<file path="src/rtl/snoop_cache_responder_pkg.sv">
// snoop_pkg: shared widths, coherence/bus encodings, FSM state codes,
// cache line layout and result packing for snoop_cache_responder.
package snoop_pkg;

  localparam int TAG_W    = 12;
  localparam int DATA_W   = 16;
  localparam int RESULT_W = 31;

  // Result word layout: {hit, msi_state, tag, data}
  localparam int RES_HIT_BIT   = 30;
  localparam int RES_STATE_LSB = 28;
  localparam int RES_TAG_LSB   = 16;
  localparam int RES_DATA_LSB  = 0;

  typedef enum logic [1:0] {
    MSI_I = 2'b00,
    MSI_S = 2'b01,
    MSI_M = 2'b10
  } msi_e;

  typedef enum logic [1:0] {
    BUS_NONE = 2'b00,
    BUS_RD   = 2'b01,
    BUS_RDX  = 2'b10,
    BUS_WB   = 2'b11
  } bus_op_e;

  // FSM state codes kept as plain constants for older tool flows
  typedef logic [2:0] resp_state_e;
  localparam resp_state_e ST_IDLE      = 3'd0;
  localparam resp_state_e ST_WB_REQ    = 3'd1;
  localparam resp_state_e ST_FILL_REQ  = 3'd2;
  localparam resp_state_e ST_FILL_WAIT = 3'd3;
  localparam resp_state_e ST_RESP      = 3'd4;

  typedef struct packed {
    msi_e              state;
    logic [TAG_W-1:0]  tag;
    logic [DATA_W-1:0] data;
  } line_t;

  function automatic logic [RESULT_W-1:0] pack_result(
    input logic              hit,
    input msi_e              st,
    input logic [TAG_W-1:0]  tag,
    input logic [DATA_W-1:0] data
  );
    logic [RESULT_W-1:0] r;
    r = '0;
    r[RES_HIT_BIT]              = hit;
    r[RES_STATE_LSB +: 2]       = st;
    r[RES_TAG_LSB +: TAG_W]     = tag;
    r[RES_DATA_LSB +: DATA_W]   = data;
    return r;
  endfunction

endpackage

</file>
<file path="src/rtl/snoop_cache_responder_if.sv">
// snoop_cache_responder_if: CPU request, result, bus and snoop signals of one
// cache controller. The cache uses the slave modport; the CPU/bus side uses master.
interface snoop_cache_responder_if;
  import snoop_pkg::*;

  logic                req_write;
  logic                req_read;
  logic [TAG_W-1:0]    req_tag;
  logic [DATA_W-1:0]   req_data;
  logic                req_ready;
  logic [RESULT_W-1:0] result;
  logic                result_valid;
  bus_op_e             bus_op;
  logic [TAG_W-1:0]    bus_tag;
  logic [DATA_W-1:0]   bus_wdata;
  logic                bus_gnt;
  logic                bus_ack;
  logic [DATA_W-1:0]   bus_rdata;
  bus_op_e             snoop_op;
  logic [TAG_W-1:0]    snoop_tag;
  logic                flush_valid;
  logic [DATA_W-1:0]   flush_data;

  modport slave (
    input  req_write, req_read, req_tag, req_data,
    input  bus_gnt, bus_ack, bus_rdata, snoop_op, snoop_tag,
    output req_ready, result, result_valid,
    output bus_op, bus_tag, bus_wdata, flush_valid, flush_data
  );

  modport master (
    output req_write, req_read, req_tag, req_data,
    output bus_gnt, bus_ack, bus_rdata, snoop_op, snoop_tag,
    input  req_ready, result, result_valid,
    input  bus_op, bus_tag, bus_wdata, flush_valid, flush_data
  );

endinterface

</file>
<file path="src/rtl/snoop_cache_responder_cache_line_array.sv">
// cache_line_array: LINES x {state, tag, data} storage with one write port
// and two asynchronous read ports (CPU lookup and snoop lookup).
module cache_line_array
  import snoop_pkg::*;
#(
  parameter int LINES = 4,
  parameter int IDX_W = 2
) (
  input  logic             clock,
  input  logic             reset_n,
  input  logic [IDX_W-1:0] cpu_idx,
  output line_t            cpu_line,
  input  logic [IDX_W-1:0] snp_idx,
  output line_t            snp_line,
  input  logic             we,
  input  logic [IDX_W-1:0] w_idx,
  input  line_t            w_line
);

  line_t mem [LINES];

  // Single write port; reset invalidates every line and clears tag/data
  always_ff @(posedge clock or negedge reset_n) begin
    if (!reset_n) begin
      for (int i = 0; i < LINES; i++) mem[i] <= '0;
    end else if (we) begin
      mem[w_idx] <= w_line;
    end
  end

  assign cpu_line = mem[cpu_idx];
  assign snp_line = mem[snp_idx];

endmodule

</file>
<file path="src/rtl/snoop_cache_responder.sv">
// snoop_cache_responder: per-CPU direct-mapped MSI cache controller.
// Serves CPU requests, issues BUSRD/BUSRDX/BUSWB on misses and upgrades,
// and snoops other caches' bus ops every cycle (snoop has write priority).
// Optional macro SNOOP_STATS_EN adds saturating hit/miss/invalidate counters.
module snoop_cache_responder
  import snoop_pkg::*;
#(
  parameter int LINES = 4
) (
  input  logic clock,
  input  logic reset_n,
  snoop_cache_responder_if.slave io
`ifdef SNOOP_STATS_EN
  ,
  output logic [15:0] hit_cnt,
  output logic [15:0] miss_cnt,
  output logic [15:0] inval_cnt
`endif
);

  localparam int IDX_W = (LINES > 1) ? $clog2(LINES) : 1;

  resp_state_e         state;
  logic                lat_write;
  logic                upgrade;
  logic                have_data;
  logic [TAG_W-1:0]    lat_tag;
  logic [TAG_W-1:0]    victim_tag;
  logic [DATA_W-1:0]   lat_data;
  logic [DATA_W-1:0]   victim_data;
  logic [RESULT_W-1:0] result_q;
  logic                flush_valid_q;
  logic [DATA_W-1:0]   flush_data_q;

  logic [IDX_W-1:0]  cpu_idx;
  logic [IDX_W-1:0]  snp_idx;
  logic [IDX_W-1:0]  w_idx;
  line_t             cpu_line;
  line_t             snp_line;
  line_t             snp_new_line;
  line_t             commit_line;
  line_t             w_line;
  logic              we;
  logic              snp_we;
  logic              snp_flush;
  logic              snp_inval_ours;
  logic              cpu_hit;
  logic              accept;
  logic              commit_want;
  logic              commit_done;
  logic [DATA_W-1:0] fill_data;

  assign cpu_idx      = io.req_tag[IDX_W-1:0];
  assign snp_idx      = io.snoop_tag[IDX_W-1:0];
  assign cpu_hit      = (cpu_line.state != MSI_I) && (cpu_line.tag == io.req_tag);
  assign io.req_ready = (state == ST_IDLE) && (io.snoop_op == BUS_NONE);
  assign accept       = io.req_ready && (io.req_write || io.req_read);

  cache_line_array #(
    .LINES (LINES),
    .IDX_W (IDX_W)
  ) u_lines (
    .clock    (clock),
    .reset_n  (reset_n),
    .cpu_idx  (cpu_idx),
    .cpu_line (cpu_line),
    .snp_idx  (snp_idx),
    .snp_line (snp_line),
    .we       (we),
    .w_idx    (w_idx),
    .w_line   (w_line)
  );

  // Snoop response: BUSRD on M downgrades to S with a flush, BUSRDX invalidates
  always_comb begin
    snp_we       = 1'b0;
    snp_flush    = 1'b0;
    snp_new_line = snp_line;
    if ((snp_line.state != MSI_I) && (snp_line.tag == io.snoop_tag)) begin
      if ((io.snoop_op == BUS_RD) && (snp_line.state == MSI_M)) begin
        snp_we             = 1'b1;
        snp_flush          = 1'b1;
        snp_new_line.state = MSI_S;
      end else if (io.snoop_op == BUS_RDX) begin
        snp_we             = 1'b1;
        snp_flush          = (snp_line.state == MSI_M);
        snp_new_line.state = MSI_I;
      end
    end
  end

  assign snp_inval_ours = snp_we && (snp_new_line.state == MSI_I) && (io.snoop_tag == lat_tag);
  assign fill_data      = (have_data || lat_write) ? lat_data : io.bus_rdata;

  // Local line update wanted by the FSM this cycle (write hit, upgrade grant, fill)
  always_comb begin
    commit_want = 1'b0;
    commit_line = '{MSI_M, lat_tag, lat_data};
    case (state)
      ST_IDLE: begin
        if (accept && cpu_hit && io.req_write && (cpu_line.state == MSI_M)) begin
          commit_want = 1'b1;
          commit_line = '{MSI_M, io.req_tag, io.req_data};
        end
      end
      ST_FILL_REQ: commit_want = io.bus_gnt && upgrade && !snp_inval_ours;
      ST_FILL_WAIT: begin
        commit_want = have_data || io.bus_ack;
        commit_line = '{(lat_write ? MSI_M : MSI_S), lat_tag, fill_data};
      end
      default: commit_want = 1'b0;
    endcase
  end

  // A snoop update owns the write port; a displaced local update is retried
  assign commit_done = commit_want && !snp_we;
  assign we          = snp_we || commit_want;
  assign w_idx       = snp_we ? snp_idx : commit_line.tag[IDX_W-1:0];
  assign w_line      = snp_we ? snp_new_line : commit_line;

  // Bus request decode: held constant for the whole WB_REQ / FILL_REQ stay
  always_comb begin
    io.bus_op    = BUS_NONE;
    io.bus_tag   = '0;
    io.bus_wdata = '0;
    case (state)
      ST_WB_REQ: begin
        io.bus_op    = BUS_WB;
        io.bus_tag   = victim_tag;
        io.bus_wdata = victim_data;
      end
      ST_FILL_REQ: begin
        io.bus_op  = lat_write ? BUS_RDX : BUS_RD;
        io.bus_tag = lat_tag;
      end
      default: io.bus_op = BUS_NONE;
    endcase
  end

  assign io.result       = result_q;
  assign io.result_valid = (state == ST_RESP);
  assign io.flush_valid  = flush_valid_q;
  assign io.flush_data   = flush_data_q;

  // Request FSM, latched request/victim, result register and flush pulse
  always_ff @(posedge clock or negedge reset_n) begin
    if (!reset_n) begin
      state         <= ST_IDLE;
      lat_write     <= 1'b0;
      upgrade       <= 1'b0;
      have_data     <= 1'b0;
      lat_tag       <= '0;
      lat_data      <= '0;
      victim_tag    <= '0;
      victim_data   <= '0;
      result_q      <= '0;
      flush_valid_q <= 1'b0;
      flush_data_q  <= '0;
    end else begin
      flush_valid_q <= snp_flush;
      if (snp_flush) flush_data_q <= snp_line.data;
      case (state)
        ST_IDLE: begin
          if (accept) begin
            lat_write <= io.req_write;
            lat_tag   <= io.req_tag;
            lat_data  <= io.req_data;
            have_data <= 1'b0;
            upgrade   <= 1'b0;
            if (cpu_hit) begin
              if (!io.req_write) begin
                state    <= ST_RESP;
                result_q <= pack_result(1'b1, cpu_line.state, cpu_line.tag, cpu_line.data);
              end else if (cpu_line.state == MSI_M) begin
                state    <= ST_RESP;
                result_q <= pack_result(1'b1, MSI_M, io.req_tag, io.req_data);
              end else begin
                state   <= ST_FILL_REQ;
                upgrade <= 1'b1;
              end
            end else begin
              victim_tag  <= cpu_line.tag;
              victim_data <= cpu_line.data;
              state       <= (cpu_line.state == MSI_M) ? ST_WB_REQ : ST_FILL_REQ;
            end
          end
        end
        ST_WB_REQ: begin
          if (io.bus_gnt) state <= ST_FILL_REQ;
        end
        ST_FILL_REQ: begin
          if (io.bus_gnt) begin
            if (upgrade && !snp_inval_ours) begin
              if (commit_done) begin
                state    <= ST_RESP;
                result_q <= pack_result(1'b1, MSI_M, lat_tag, lat_data);
              end else begin
                state     <= ST_FILL_WAIT;
                have_data <= 1'b1;
              end
            end else begin
              state   <= ST_FILL_WAIT;
              upgrade <= 1'b0;
            end
          end else if (snp_inval_ours) begin
            upgrade <= 1'b0;
          end
        end
        ST_FILL_WAIT: begin
          if (have_data || io.bus_ack) begin
            if (commit_done) begin
              state     <= ST_RESP;
              have_data <= 1'b0;
              result_q  <= pack_result(upgrade, commit_line.state, lat_tag, fill_data);
            end else begin
              have_data <= 1'b1;
              lat_data  <= fill_data;
            end
          end
        end
        ST_RESP: state <= ST_IDLE;
        default: state <= ST_IDLE;
      endcase
    end
  end

`ifdef SNOOP_STATS_EN
  // Saturating statistics: accepted hits/misses and snoop-caused invalidations
  always_ff @(posedge clock or negedge reset_n) begin
    if (!reset_n) begin
      hit_cnt   <= '0;
      miss_cnt  <= '0;
      inval_cnt <= '0;
    end else begin
      if (accept && cpu_hit && (hit_cnt != 16'hFFFF)) hit_cnt <= hit_cnt + 16'd1;
      if (accept && !cpu_hit && (miss_cnt != 16'hFFFF)) miss_cnt <= miss_cnt + 16'd1;
      if (snp_we && (snp_new_line.state == MSI_I) && (inval_cnt != 16'hFFFF))
        inval_cnt <= inval_cnt + 16'd1;
    end
  end
`endif

endmodule

</file>
<file path="src/flat_wrapper.sv">
// flat-port wrapper written by rule: the top's interface ports become plain ports
module snoop_cache_responder_flat import snoop_pkg::*;
#(
  parameter int LINES = 4
)
  (clock, reset_n, io_req_write, io_req_read, io_req_tag, io_req_data, io_bus_gnt, io_bus_ack, io_bus_rdata, io_snoop_op, io_snoop_tag, io_req_ready, io_result, io_result_valid, io_bus_op, io_bus_tag, io_bus_wdata, io_flush_valid, io_flush_data);
  snoop_cache_responder_if io_i ();
  input  logic clock;
  input  logic reset_n;
  input wire logic [$bits(io_i.req_write)-1:0] io_req_write;
  input wire logic [$bits(io_i.req_read)-1:0] io_req_read;
  input wire logic [$bits(io_i.req_tag)-1:0] io_req_tag;
  input wire logic [$bits(io_i.req_data)-1:0] io_req_data;
  input wire logic [$bits(io_i.bus_gnt)-1:0] io_bus_gnt;
  input wire logic [$bits(io_i.bus_ack)-1:0] io_bus_ack;
  input wire logic [$bits(io_i.bus_rdata)-1:0] io_bus_rdata;
  input wire logic [$bits(io_i.snoop_op)-1:0] io_snoop_op;
  input wire logic [$bits(io_i.snoop_tag)-1:0] io_snoop_tag;
  output wire logic [$bits(io_i.req_ready)-1:0] io_req_ready;
  output wire logic [$bits(io_i.result)-1:0] io_result;
  output wire logic [$bits(io_i.result_valid)-1:0] io_result_valid;
  output wire logic [$bits(io_i.bus_op)-1:0] io_bus_op;
  output wire logic [$bits(io_i.bus_tag)-1:0] io_bus_tag;
  output wire logic [$bits(io_i.bus_wdata)-1:0] io_bus_wdata;
  output wire logic [$bits(io_i.flush_valid)-1:0] io_flush_valid;
  output wire logic [$bits(io_i.flush_data)-1:0] io_flush_data;
  assign io_i.req_write = io_req_write;
  assign io_i.req_read = io_req_read;
  assign io_i.req_tag = io_req_tag;
  assign io_i.req_data = io_req_data;
  assign io_i.bus_gnt = io_bus_gnt;
  assign io_i.bus_ack = io_bus_ack;
  assign io_i.bus_rdata = io_bus_rdata;
  assign io_i.snoop_op = io_snoop_op;
  assign io_i.snoop_tag = io_snoop_tag;
  assign io_req_ready = io_i.req_ready;
  assign io_result = io_i.result;
  assign io_result_valid = io_i.result_valid;
  assign io_bus_op = io_i.bus_op;
  assign io_bus_tag = io_i.bus_tag;
  assign io_bus_wdata = io_i.bus_wdata;
  assign io_flush_valid = io_i.flush_valid;
  assign io_flush_data = io_i.flush_data;
  snoop_cache_responder #(.LINES(LINES)) u_core (.clock(clock), .reset_n(reset_n), .io(io_i));
endmodule
</file>
<file path="config.mk">
export PLATFORM = ihp-sg13g2
export DESIGN_NAME = snoop_cache_responder_flat
export DESIGN_NICKNAME = d
export VERILOG_FILES = /design/src/rtl/snoop_cache_responder_pkg.sv /design/src/rtl/snoop_cache_responder_if.sv /design/src/rtl/snoop_cache_responder_cache_line_array.sv /design/src/rtl/snoop_cache_responder.sv /design/src/flat_wrapper.sv
export SDC_FILE = /design/constraint.sdc
export NUM_CORES = 1
export LEC_CHECK = 0
export BUFFER_PORTS_ARGS = -buffer_cell sg13g2_buf_4
export CAP_MARGIN = 30
export CORE_MARGIN = 35
export CORE_UTILIZATION = 55
export DETAILED_ROUTE_END_ITERATION = 10
export PLACE_DENSITY = 0.83
export SETUP_SLACK_MARGIN = 0.05
export SLEW_MARGIN = 20
export SYNTH_ARGS = -nofsm -noshare
export SYNTH_HDL_FRONTEND = slang
export SYNTH_SLANG_ARGS = --single-unit
export TNS_END_PERCENT = 50
</file>
<file path="constraint.sdc">
create_clock -name clock -period 3.95 [get_ports clock]
set_input_delay 0.1975 -clock clock [delete_from_list [all_inputs] [get_ports clock]]
set_output_delay 0.1975 -clock clock [all_outputs]
set_load 0.05 [all_outputs]
</file>
; ---- Word-level counts from Yosys, hierarchy flattened
; Cells that the tools add are included.
; Widths: inputs -> output; s select.
[classes]
addsub = 0
n_mul = 0
div_mod_pow = 0
n_lt_le_gt_ge = 4
n_eq_ne = 24
shifts = 0
n_mux = 70
n_bitwise = 4
reduce_logical = 36
[op_table]
columns = op, count
row1 = $mux 31, 9
row2 = $mux 30, 6
row3 = $bmux 30 s2, 2
row4 = $bwmux 120, 1
row5 = $pmux 31 s3, 1
row6 = $mux 16, 5
row7 = $demux 30 s2, 1
row8 = $pmux 30 s2, 1
row9 = $eq 12x12->1, 3
row10 = $pmux 16 s2, 1
row11 = $mux 3, 10
row12 = $mux 28, 1
row13 = $pmux 12 s2, 1
row14 = $mux 1, 20
row15 = $logic_and 1x1->1, 15
row16 = $mux 2, 6
row17 = $ne 2x1->1 const B, 6
row18 = $pmux 3 s4, 1
row19 = $ge 3x3->1 const B, 3
row20 = $not 2->3, 3
row21 = $reduce_and 9->1, 1
row22 = $ne 2x2->1 const B, 4
row23 = $reduce_and 4->1, 2
row24 = $reduce_bool 2->1, 4
row25 = other kinds (21), 31
[word_totals]
reg_bits = 230
latch_bits = 0
mem_bits_rw = 0
mem_bits_ro = 0
input_bits = 64
output_inout_bits = 80
wordCells = 161
mem_count = 0

; ---- Logic depth before layout (Yosys ltp)
; Gate-level depths: netlist (run 1).
[depth]
ltp_word = 19
mapped_depth = 15
mapped_depth_nobuf = 9

; ---- Modules after synthesis
; Synthesis (run 1) repeated with hierarchy kept, for this count alone.
[hier_totals]
cells_unflattened = 1091
hier_area_um2 = 23424.4
[by_module_without_submodules]
columns = mod, instances, cells_per_inst, area_each_um2, seq_area_each_um2
row1 = snoop_cache_responder, 1, 757, 12563.4, 5388.8
row2 = cache_line_array, 1, 334, 10861.0, 5878.7

; ---- Worst setup path after synthesis (run 1)
; No wires, ideal clock.
[synth_timing]
path_kind = reg-to-reg
startpoint = register u_core.state[1]
endpoint = register u_core.u_lines.mem[60] (netlist bit)
setup_ps = 122
arrival_time_ps = 2036
required_ps = 3828
path_slack_ps = 1791
stages_incl_launch_ff = 14
path_buffers = 4
period_less_slack_ps = 2159
cell_sequence = dfrbpq_1 -> buf_2 -> or2_1 -> nor4_2 -> nand2_1 -> nor2_1 -> and4_1 -> buf_8 -> mux2_1 -> nand2b_1 -> o21ai_1 -> buf_4 -> buf_16 -> mux2_1
[synth_via]
elab_chain_cells = 15
word_cells_on_any_way = 22
cone_classes = order compare: 2 / eq/ne: 2 / mux: 9 / bitwise: 1 / reduce/logical: 8
[synth_rtl]
columns = element, line
row1 = start: declaration, snoop_cache_responder.sv:23  ; resp_state_e state;
row2 = start signal: assignment, snoop_cache_responder.sv:184  ; state <= (cpu_line.state == MSI_M) ? ST_WB_REQ : ST_FILL_REQ;
row3 = $logic_not 3->1 (*), snoop_cache_responder.sv:56  ; assign io.req_ready = (state == ST_IDLE) && (io.snoop_op == BUS_NONE);
row4 = $logic_and 1x1->1 (*), snoop_cache_responder.sv:56
row5 = via io_req_ready, flat_wrapper.sv:19  ; output wire logic [$bits(io_i.req_ready)-1:0] io_req_ready;
row6 = $logic_and 1x1->1 (*), snoop_cache_responder.sv:57  ; assign accept = io.req_ready && (io.req_write || io.req_read);
row7 = $logic_and 1x1->1 (*) (3 in series), snoop_cache_responder.sv:101  ; if (accept && cpu_hit && io.req_write && (cpu_line.state == MSI_M)) begin
row8 = $mux 28, snoop_cache_responder.sv:101
row9 = $pmux 30 s2, snoop_cache_responder.sv:99  ; case (state)
row10 = $mux 2, snoop_cache_responder.sv:118  ; assign w_idx = snp_we ? snp_idx : commit_line.tag[IDX_W-1:0];
row11 = $not 2->3 (implied by the code), snoop_cache_responder_cache_line_array.sv:27  ; mem[w_idx] <= w_line;
row12 = $ge 3x3->1 (implied by the code) / $lt 3x1->1 (equally long branches), snoop_cache_responder_cache_line_array.sv:27
row13 = $logic_and 1x1->1 (implied by the code), snoop_cache_responder_cache_line_array.sv:27
row14 = $mux 30 (implied by the code), snoop_cache_responder_cache_line_array.sv:27
row15 = $demux 30 s2, snoop_cache_responder_cache_line_array.sv:27
row16 = $bwmux 120, snoop_cache_responder_cache_line_array.sv:27
row17 = end signal: indexed assignment, snoop_cache_responder_cache_line_array.sv:27
row18 = end: declaration, snoop_cache_responder_cache_line_array.sv:20  ; line_t mem [LINES];
; The timed path passes the listed nets; every way through them passes the cells marked *.
; A chain may end at the register's enable or synchronous reset.

; ---- Worst setup path after layout (run 1)
[layout_timing]
startpoint = input io_req_tag[0]
endpoint = register u_core.u_lines.mem[84] (netlist bit)
[layout_via]
elab_chain_cells = 18
word_cells_on_any_way = 25
cone_classes = order compare: 2 / eq/ne: 2 / mux: 12 / bitwise: 2 / reduce/logical: 7
[layout_rtl]
columns = element, line
row1 = start: declaration, flat_wrapper.sv:12  ; input wire logic [$bits(io_i.req_tag)-1:0] io_req_tag;
row2 = $not 2->3 (implied by the code), snoop_cache_responder_cache_line_array.sv:31  ; assign cpu_line = mem[cpu_idx];
row3 = $bmux 30 s2, snoop_cache_responder_cache_line_array.sv:31
row4 = $mux 30 (implied by the code) (2 in series), snoop_cache_responder_cache_line_array.sv:31
row5 = $eq 12x12->1 / $reduce_bool 2->1 (equally long branches), snoop_cache_responder.sv:55  ; assign cpu_hit = (cpu_line.state != MSI_I) && (cpu_line.tag == io.req_tag);
row6 = $logic_and 1x1->1, snoop_cache_responder.sv:55
row7 = $logic_and 1x1->1 (3 in series), snoop_cache_responder.sv:101
row8 = $mux 28, snoop_cache_responder.sv:101
row9 = $pmux 30 s2, snoop_cache_responder.sv:99
row10 = $mux 2, snoop_cache_responder.sv:118
row11 = $not 2->3 (implied by the code), snoop_cache_responder_cache_line_array.sv:27
row12 = $ge 3x3->1 (implied by the code) / $lt 3x1->1 (equally long branches), snoop_cache_responder_cache_line_array.sv:27
row13 = $logic_and 1x1->1 (implied by the code), snoop_cache_responder_cache_line_array.sv:27
row14 = $mux 30 (implied by the code), snoop_cache_responder_cache_line_array.sv:27
row15 = $demux 30 s2, snoop_cache_responder_cache_line_array.sv:27
row16 = $bwmux 120, snoop_cache_responder_cache_line_array.sv:27
; Parallel ways exist; a longest one is shown, timed or not. The select of a mux whose other input is x is not followed.

==> impl_metrics.csv, run 1 <==
group,metric,value,unit
status,outcome,"completed",
placement,io_buffers,143,
floorplan,die_x,278.1,um
synth,syn_area_per_cell,21.41,um2
floorplan,dieHeight,278.1,um
drt,routed_wl,52.40,mm
synth,synth_seq_cells,230,
sta,fin_setup_tns,0,ns
floorplan,num_tap_cells,0,
drt,vias,9748,
clock_network,cts_tree,"built",
grt,grt_max_degree,9,
pwr,p_clk_share,19.6,%
grt,grt_pass1_wl,77.34,mm
final_layout,finalCoreUtilization,64.40,%
final_layout,fin_nets,1409,
clock_network,cts_hold_buf,0,
grt,grt_overflow,0,
clock_network,numCtsBuffers,38,
sta,worst_pin_slew,0.5755,ns
grt,gr-usage-all-layers,8.680,%
job,maxCapViolations,0,
sta,rsz0062_at_grt,"no",
placement,hpwl,41.68,mm
setup_path,crit_path_cell_trace,"buf_4 > buf_2 > buf_1 > buf_1 > a21oi_1 > o21ai_1 > a221oi_1 > and4_1 > mux2_1 > nand2b_1 > o21ai_1 > buf_2 > buf_1 > mux2_1",
setup_path,crit_path_frequent_cell,"buf_1",
final_layout,fillCellCount,1863,
clock_network,ctsResizeCount,0,
sta,finalHoldViolCount,0,
pwr,max-vdd-ir-drop,7096,uV
pwr,seqPwrFrac,48.0,%
drt,wire_per_inst,38.90,um
clock_network,clock_latency,0.29,ns
grt,antenna_found_initial,0,
sta,maxSlewViolCount,0,
synth,netlist_instances,1112,
synth,syn_area,23810,um2
setup_path,crit_fanout,8,
drt,drc,0,
pwr,p_switching,2.994,mW
pwr,leakage,1176,nW
setup_path,crit_path_start_kind,"input pin",
synth,yosysUniqueCellTypes,34,
clock_network,clock_sinks,230,
clock_network,cts_setup_buffers,0,
floorplan,coreArea,42420,um2
sta,setup_viol,0,
floorplan,ios,144,
sta,timing.slew.headroom,77.05,%
drt,drt_iter0_drc,665,
clock_network,clkTransAtPathRegs,0.02,ns
pwr,p_per_area,381.0,nW/um2
sta,fin_crit,2.733,ns
placement,place_congestion,0.5615,
clock_network,cts-root-buf,"buf_8",
drt,drt_first_pass_iters,4,
floorplan,rows,54,
final_layout,drive_gt1_share,14.55,%
setup_path,slowest_stage,"o21ai_1",
floorplan,die_area,77320,um2
setup_path,critical_path_class,"input pin to register",
sta,fin_skew,0.006418,ns
setup_path,required,4.12,ns
setup_path,cp-end-kind,"register",
floorplan,start_util,56.12,%
final_layout,antennaDiodeCount,0,
final_layout,area_growth,14.76,%
synth,ys.flop_type,"dfrbpq_1",
drt,via_per_inst,7.237,
sta,drv_fanout,0,
clock_network,cts-htree-levels,3,
synth,ys_warn_count,1,
setup_path,slowest_delay,0.42,ns
sta,max_freq,365.9,MHz
pwr,combPwrFrac,32.4,%
clock_network,cts.path.max_buffers,3,
pwr,p_sw_share,28.77,%
grt,first_global_vias,10090,
setup_path,cp.arrival,2.91,ns
pwr,p_int,7.414,mW
drt,detail-route-antenna-nets,0,
synth,yosysSeqAreaShare,47.33,%
worst_hold_path,hold_class,"input pin to register",
synth,syn_nets,1176,
sta,final.period_utilization,69.19,%
-- cells by family (layout without fill, tap and decap cells) --
| group | after synthesis | count (layout) | synth area share [%] |
|---|---|---|---|
| simple gates | 219 | 219 | 8.155 |
| mux | 308 | 308 | 28.25 |
| xor+xnor | 35 | 35 | 2.134 |
| flops | 230 | 230 | 47.33 |
| compound gates | 186 | 186 | 7.837 |
| buf+inv | 134 | 369 | 6.295 |
-- power by group through the flow --
stage / Combinational [mW] / Clock [mW] / Sequential [mW]
6_report: 3.37 / 2.04 / 5.00
5_1_grt: 3.62 / 2.12 / 5.07
4_1_cts: 3.36 / 2.04 / 4.99
3_5_place_dp: 3.33 / 0 / 5.00
3_3_place_gp: 3.25 / 0 / 4.96
2_1_floorplan: 2.29 / 0 / 5.01
-- state kept, by name (all words and copies together), names as in the netlist --
name,cells
u_core.upgrade,1
u_core.state,3
u_core.victim_data,16
u_core.lat_data,16
u_core.victim_tag,12
u_core.io.flush_data,16
u_core.u_lines.mem,120
u_core.have_data,1
u_core.io.flush_valid,1
u_core.lat_write,1
u_core.lat_tag,12
u_core.io.result,31
-- routing by layer --
| metal | routed length, um | GRT usage (%) | vias to the layer above |
|---|---|---|---|
| Metal4 | 2082 | 0.1767 | 6 |
| Metal3 | 23920 | 14.18 | 326 |
| Metal1 | - | - | 4754 |
| Metal5 | 35 | 0 | - |
| Metal2 | 26360 | 21.04 | 4662 |
-- cells in the mapped netlist (all sizes together), types with 4 or more instances --
cell	count	area, um2
nand4	8	87.09
and2	23	208.7
xnor2	22	319.3
nor3	22	214.1
nand2	48	348.4
nor2	41	301.2
and3	4	50.80
o21ai	74	671.3
a21oi	61	569.7
a221oi	18	261.3
nor4	9	130.6
inv	40	217.7
dfrbpq	230	11270
nor2b	32	290.3
or2	10	90.72
xor2	13	188.7
a22oi	30	325.5
mux2	251	4554
buf	94	1281
nand3	8	72.58
nand2b	9	81.65
mux4	57	2172
-- layout by cell type (no fill, tap or decap), drive strengths merged, types with 3 or more instances in the layout --
cell      n
buf     328
mux2    251
dfrbpq  230
o21ai    74
a21oi    61
mux4     57
nand2    48
nor2     41
inv      41
nor2b    32
a22oi    30
and2     23
xnor2    22
nor3     22
a221oi   18
xor2     13
or2      10
nand2b    9
nor4      9
nand3     8
nand4     8
and3      4
a21o      3
nand3b    3
-- worst max-delay path: cells and delay by family --
family,cells,cell delay [ns]
buffers and inverters,6,1.06
muxes,2,0.44
AOI/OAI and AO/OA,4,0.77
and+or+nand+nor,2,0.41
-- worst paths after layout --
kind,startpoint,to,slack [ns],cells past startpoint
setup / recovery,io_req_tag[0],u_core.u_lines.mem[84],1.22,14
hold / removal,io_req_write,u_core.lat_write,0.09,3
setup reg to reg,u_core.u_lines.mem[82],u_core.u_lines.mem[84],1.27,11
hold reg to reg,u_core.lat_data[7],u_core.lat_data[7],0.31,2
max in group asynchronous,reset_n,u_core.io.flush_data[5],2.60,6
min in group asynchronous,reset_n,u_core.io.result[22],0.10,1
-- area by class of cell --
cell class / instances / area [um2] / area share, %
clock buffer: 41 / 1664 / 6.089
inverter: 40 / 217.7 / 0.7969
timing repair buffer: 287 / 3124 / 11.44
sequential: 230 / 11270 / 41.24
clock inverter: 1 / 7.258 / 0.02656
multi-input combinational: 748 / 11040 / 40.41
-- stage by stage --
step | power, mW | worst slack [ns] | area [um2] | cells | hold WS [ns]
2_1_floorplan | 7.301 | 1.791 | 23810 | 1112 | 0.2696
3_3_place_gp | 8.209 | 1.114 | 25650 | 1305 | 0.2926
3_5_place_dp | 8.327 | 1.007 | 25650 | 1305 | 0.2999
4_1_cts | 10.38 | 1.299 | 27320 | 1347 | 0.05989
5_1_grt | 10.81 | 1.116 | 27320 | 1347 | 0.06296
6_report | 10.41 | 1.217 | 27320 | 1347 | 0.09275
Note: power is estimated with default switching activity, not from simulation.
==> run 2, diff against run 1 <==
ABC_AREA = 1   (was not set)
PLACE_DENSITY = 0.82   (was 0.83)
clock period = 2.6 ns   (was 3.95 ns; I/O delays follow)
==> run 2 against run 1 <==
Effect of this change:
- clock power rose by 53%
- global-route usage rose by 1.2 points
- critical path type is now register to register
- worst hold slack got worse by 0.064 ns
- clock skew rose by 0.0017 ns
- register-to-register slack got worse by 0.96 ns
- synthesized cell count rose by 83%
- sequential share of layout area fell by 4.4 points
==> impl_metrics.csv, run 2 <==
group,metric,value,unit
setup_path,startpoint,"u_core.u_lines.mem[78]",
placement,io_buffers,143,
clock_network,clock_latency,0.30,ns
sta,final.period_utilization,88.25,%
clock_network,numCtsBuffers,38,
grt,gr-usage-all-layers,9.838,%
sta,fin_setup_tns,0,ns
sta,rsz0062_at_grt,"no",
clock_network,cts_tree,"built",
setup_path,r2r_end,"u_core.u_lines.mem[50]",
synth,ys_warn_count,1,
setup_path,required,2.77,ns
setup_path,cp.arrival,2.47,ns
setup_path,slowest_delay,0.23,ns
clock_network,cts.path.max_buffers,3,
final_layout,regArea,11270,um2
synth,yosysMostFrequentCell,"nand2_1",
setup_path,critPathBufInv,1,
setup_path,critical_path_class,"register to register",
final_layout,top_register,"u_core.u_lines.mem",
grt,grt_overflow,0,
sta,fin_crit,2.295,ns
synth,yosysUniqueCellTypes,32,
clock_network,cts-htree-levels,3,
synth,syn_area_per_cell,13.39,um2
floorplan,dieHeight,292.9,um
sta,maxSlewViolCount,0,
grt,grt_max_degree,9,
floorplan,coreArea,48830,um2
final_layout,drive_gt1_share,16.67,%
synth,synth_top_area_cell,"dfrbpq_1",
floorplan,rows,58,
floorplan,die_x,292.9,um
synth,synth_seq_cells,230,
grt,grt_pass1_wl,99.60,mm
final_layout,multi_input_area,12800,um2
setup_path,critical_path.top_delay_family,"simple AND/OR/NAND/NOR gates",
clock_network,cts-root-buf,"buf_8",
drt,drc,0,
setup_path,crit_path_start_kind,"register",
synth,syn_nets,2104,
floorplan,num_tap_cells,0,
drt,vias,14660,
pwr,p_per_area,545.4,nW/um2
final_layout,largest_register_ff_count,120,
setup_path,cp-end-kind,"register",
setup_path,endpoint,"u_core.u_lines.mem[50]",
final_layout,fillCellCount,2520,
drt,routed_wl,65.83,mm
synth,yosysSeqAreaShare,41.25,%
synth,ys_top_cells_by_count,"nand2_1, dfrbpq_1, o21ai_1",
setup_path,r2r_cells,15,
drt,drt_first_pass_iters,4,
sta,finalHoldViolCount,0,
drt,wire_per_inst,28.64,um
floorplan,die_area,85760,um2
sta,fin_skew,0.008132,ns
pwr,leakage,1348,nW
clock_network,clkTransAtPathRegs,0.03,ns
worst_hold_path,hold_class,"input pin to register",
grt,first_global_vias,14340,
sta,drv_fanout,0,
sta,timing.slew.headroom,84.11,%
status,outcome,"completed",
setup_path,crit_path_cell_trace,"a21oi_1 > a22oi_1 > xnor2_1 > nand2_2 > nor2_2 > nor2b_2 > nand3_1 > nand2_2 > nand2_2 > a21oi_2 > nand2_2 > nor2_2 > buf_2 > nand2_1 > nand2_1",
sta,setup_viol,0,
setup_path,slowest_stage,"a22oi_1",
drt,via_per_inst,6.379,
sta,hold-worst-slack,0.02887,ns
synth,netlist_instances,2040,
setup_path,r2r_slack,0.31,ns
drt,drt_iter0_drc,1104,
synth,yosysTopAreaCellShare,41.25,%
setup_path,timing.rr.start,"u_core.u_lines.mem[78]",
clock_network,clock_sinks,230,
drt,detail-route-antenna-nets,0,
job,maxCapViolations,0,
sta,worst_pin_slew,0.3984,ns
final_layout,layout_commonest_cell,"nand2_1",
final_layout,mostFrequentLayoutCells,"nand2_1, dfrbpq_1, o21ai_1",
floorplan,ios,144,
final_layout,antennaDiodeCount,0,
setup_path,worstSetupPathDepth,15,
synth,syn_area,27320,um2
final_layout,area_growth,11.83,%
placement,hpwl,53.65,mm
synth,synthTopCellsByArea,"dfrbpq_1, nand2_1, o21ai_1, a21oi_1, nand2_2",
final_layout,fin_nets,2360,
synth,ys.flop_type,"dfrbpq_1",
grt,antenna_found_initial,0,
setup_path,crit_fanout,8,
worst_hold_path,min_path_cells,3,
placement,place_congestion,0.5292,
pwr,max-vdd-ir-drop,18540,uV
floorplan,start_util,55.94,%
setup_path,crit_path_frequent_cell,"nand2_2",
sta,max_freq,435.8,MHz
## run 2: cell count changes after synthesis, moves of 57 or more
cell | before | now
nand3_1 | 8 | 119
nor2_1 | 40 | 110
o21ai_1 | 74 | 214
inv_1 | 40 | 144
mux2_1 | 251 | 0
a21oi_1 | 58 | 183
nand2_1 | 48 | 609
mux4_1 | 57 | 0
nand2_2 | 0 | 144
## run 2: logic make-up after synthesis
family | share of synthesized area, %
and+or+nand+nor | 31.44
DFF | 41.25
AOI/OAI and AO/OA | 14.23
buffers and inverters | 11.92
xor gates and xnor gates | 1.169
## run 2: tightest hold or removal path, stage by stage
cell and delay [ns]:
buf_4 0.07, nor2_1 0.06, a21oi_1 0.03
## run 2: worst min-delay path by stage
stage | from | end | slack, ns
after global routing | io_req_tag[6] | u_core.lat_tag[6] | 0.02
after global placement | u_core.io.result[3] | u_core.io.result[3] | 0.28
after CTS | io_req_tag[9] | u_core.lat_tag[9] | 0.009
after detailed placement | u_core.io.result[8] | u_core.io.result[8] | 0.28
after floorplan | reset_n | u_core.have_data | 0.23
final | io_req_tag[9] | u_core.lat_tag[9] | 0.03
## run 2: timing repair
item / CTS / global route
setup endpoints to repair: 0 / 17
hold buffers: 0 / 0
setup buffers: 0 / 2
resized for setup: 0 / 1
## run 2: report_power, final
part           internal [mW]  switching, mW
Sequential              6.77          0.759
Clock                   2.04           1.09
Combinational           2.04           3.96
## run 2: per-layer routing
layer,wire length [um],share of wire (%),global-route usage (%),vias up
Metal4,4157,6.3,0.5013,23
Metal3,30180,46,16.39,692
Metal2,31360,48,23.15,6743
Metal1,-,-,-,7202
Metal5,122,0.19,0,-
## run 2: cell type report
| type | count | share of cell area, % |
|---|---|---|
| Sequential cell | 230 | 36.89 |
| Multi-Input combinational cell | 1497 | 41.89 |
| Clock buffer | 41 | 5.447 |
| Inverter | 150 | 2.804 |
| Timing Repair Buffer | 379 | 12.95 |
| Clock inverter | 1 | 0.02376 |
## run 2: through the flow
stage | cell area [um2] | total power, mW | util (%) | std cells | setup WS [ns]
final | 30550 | 16.66 | 62.56 | 2298 | 0.3055
after detailed placement | 28860 | 13.41 | 59.10 | 2254 | 0.04031
after CTS | 30530 | 16.55 | 62.52 | 2296 | 0.2714
after global placement | 28860 | 13.19 | 59.10 | 2254 | 0.1106
after global routing | 30550 | 17.43 | 62.56 | 2298 | 0.1150
after floorplan | 27320 | 11.74 | - | 2040 | 0.6050
==> run 3, diff against run 2 <==
CORE_UTILIZATION = 56   (was 55)
PLACE_DENSITY = 0.83   (was 0.82)
==> run 3 against run 2 <==
Effect of this change:
- wire length is 2.9% higher
- power is 0.18% higher
- first-iteration DRC count is 7.4% higher
- combinational power is 1% higher
- fmax is 2.4% lower
- sequential share of layout area is 0.12 points lower
- non-clock buffer count stayed put
- critical path type is now input pin to register
- largest power group unchanged
==> impl_metrics.csv, run 3 (synthesis gave the netlist of run 2 again) <==
group,metric,value,unit
grt,grt_pass1_wl,101.2,mm
grt,grt_overflow,0,
final_layout,drive_gt1_share,16.84,%
sta,max_freq,425.5,MHz
grt,gr-usage-all-layers,10.10,%
drt,drt_iter0_drc,1186,
setup_path,slowest_stage,"nand3_1",
sta,setup_viol,0,
drt,drc,0,
setup_path,cp.arrival,2.53,ns
floorplan,start_util,57.42,%
sta,worst_pin_slew,0.4387,ns
drt,wire_per_inst,29.47,um
floorplan,die_area,84600,um2
clock_network,numCtsBuffers,38,
sta,maxSlewViolCount,0,
clock_network,cts-root-buf,"buf_8",
drt,via_per_inst,6.465,
final_layout,layout_commonest_cell,"nand2_1",
sta,timing.slew.headroom,82.51,%
drt,routed_wl,67.72,mm
final_layout,finalCoreUtilization,64.41,%
pwr,leakage,1276,nW
floorplan,ios,144,
status,outcome,"completed",
drt,detail-route-antenna-nets,0,
drt,vias,14860,
setup_path,required,2.78,ns
final_layout,mostFrequentLayoutCells,"nand2_1, dfrbpq_1, o21ai_1",
setup_path,cp-end-kind,"register",
clock_network,cts_setup_buffers,0,
sta,rsz0062_at_grt,"no",
pwr,p_per_area,544.7,nW/um2
sta,fin_crit,2.350,ns
clock_network,cts-htree-levels,3,
setup_path,crit_fanout,8,
floorplan,num_tap_cells,0,
setup_path,crit_path_start_kind,"input pin",
placement,hpwl,54.23,mm
sta,final.period_utilization,90.40,%
final_layout,area_growth,12.18,%
sta,fin_setup_tns,0,ns
final_layout,antennaDiodeCount,0,
clock_network,clock_sinks,230,
clock_network,clock_latency,0.30,ns
final_layout,largest_register_ff_count,120,
sta,drv_fanout,0,
setup_path,crit_path_cell_trace,"buf_4 > buf_1 > buf_1 > a21oi_1 > o21ai_1 > nand2_1 > xnor2_1 > nand2_2 > nor2_2 > nand2_1 > nor3_2 > nand2_1 > nand2_2 > nand2_1 > nand2b_2 > nand3_1 > buf_1 > nand2_1 > nand2_1",
clock_network,cts.path.max_buffers,3,
placement,io_buffers,143,
grt,first_global_vias,14240,
floorplan,die_x,290.9,um
floorplan,coreArea,47570,um2
sta,fin_skew,0.01349,ns
clock_network,clkTransAtPathRegs,0.02,ns
pwr,finalPower,16.69,mW
floorplan,rows,57,
floorplan,dieHeight,290.9,um
grt,grt_max_degree,9,
setup_path,crit_path_frequent_cell,"nand2_1",
setup_path,slowest_delay,0.34,ns
drt,drt_first_pass_iters,5,
clock_network,cts_tree,"built",
sta,setup_ws,0.2497,ns
grt,antenna_found_initial,0,
sta,hold-worst-slack,0.04627,ns
pwr,max-vdd-ir-drop,11560,uV
final_layout,fillCellCount,2365,
job,maxCapViolations,0,
setup_path,critical_path_class,"input pin to register",
worst_hold_path,hold_class,"input pin to register",
placement,place_congestion,0.5505,
final_layout,top_register,"u_core.u_lines.mem",
final_layout,fin_nets,2360,
sta,finalHoldViolCount,0,
placement,pre_cts_ws,0.02869,ns
setup_path,r2r_slack,0.27,ns
## run 3: changes by cell type in the layout (fill, tap and decap cells not counted), sizes merged
cell         before  now
dlygate4sd3       0    2
buf             420  418
## run 3: critical path: cells and delay by family
| family | cells | cell delay (ns) |
|---|---|---|
| buffers and inverters | 4 | 0.71 |
| AO/OA/AOI/OAI | 2 | 0.17 |
| XOR/XNOR | 1 | 0.16 |
| AND/OR/NAND/NOR | 12 | 1.35 |
## run 3: metrics by stage
step | std cells | instance area, um2
2_1_floorplan | 2040 | 27320
3_3_place_gp | 2254 | 28940
3_5_place_dp | 2254 | 28940
4_1_cts | 2296 | 30610
5_1_grt | 2298 | 30640
6_report | 2298 | 30640
## run 3: path summary, 6_finish.rpt
check                                             start  depth (start not counted)                       to
worst min register to register  u_core.u_lines.mem[107]                          2  u_core.u_lines.mem[107]
worst max-delay path                      io_req_tag[0]                         19   u_core.u_lines.mem[22]
max in group asynchronous                       reset_n                          5   u_core.u_lines.mem[52]
worst max register to register   u_core.u_lines.mem[26]                         18   u_core.u_lines.mem[22]
worst min-delay path                      io_req_tag[4]                          3        u_core.lat_tag[4]
min in group asynchronous                       reset_n                          2   u_core.u_lines.mem[92]
## run 3: layout make-up
cell class | instances | area [um2] | share of cell area [%]
Sequential cell | 230 | 11270 | 36.77
Timing Repair Buffer | 379 | 4055 | 13.23
Inverter | 150 | 856.4 | 2.795
Multi-Input combinational cell | 1497 | 12790 | 41.75
Clock buffer | 41 | 1664 | 5.430
Clock inverter | 1 | 7.258 | 0.02368
## run 3: layer usage
metal	routed length (um)	vias up	part of all wire [%]	GRT usage, %
Metal5	203	-	0.30	0
Metal4	4830	22	7.1	0.4731
Metal3	30940	787	46	16.61
Metal2	31740	6840	47	24.06
Metal1	-	7208	-	-
## run 3: power by group
group          total (mW)  internal (mW)  switching (mW)
registers            7.50           6.77           0.730
clock network        3.13           2.04            1.09
logic                6.06           2.07            3.99
total                16.7           10.9            5.81
## run 3: timing repair
item                                   CTS  global route
hold buffers                             0             2
gates resized for setup                  0             0
endpoints found under the hold margin    0             2
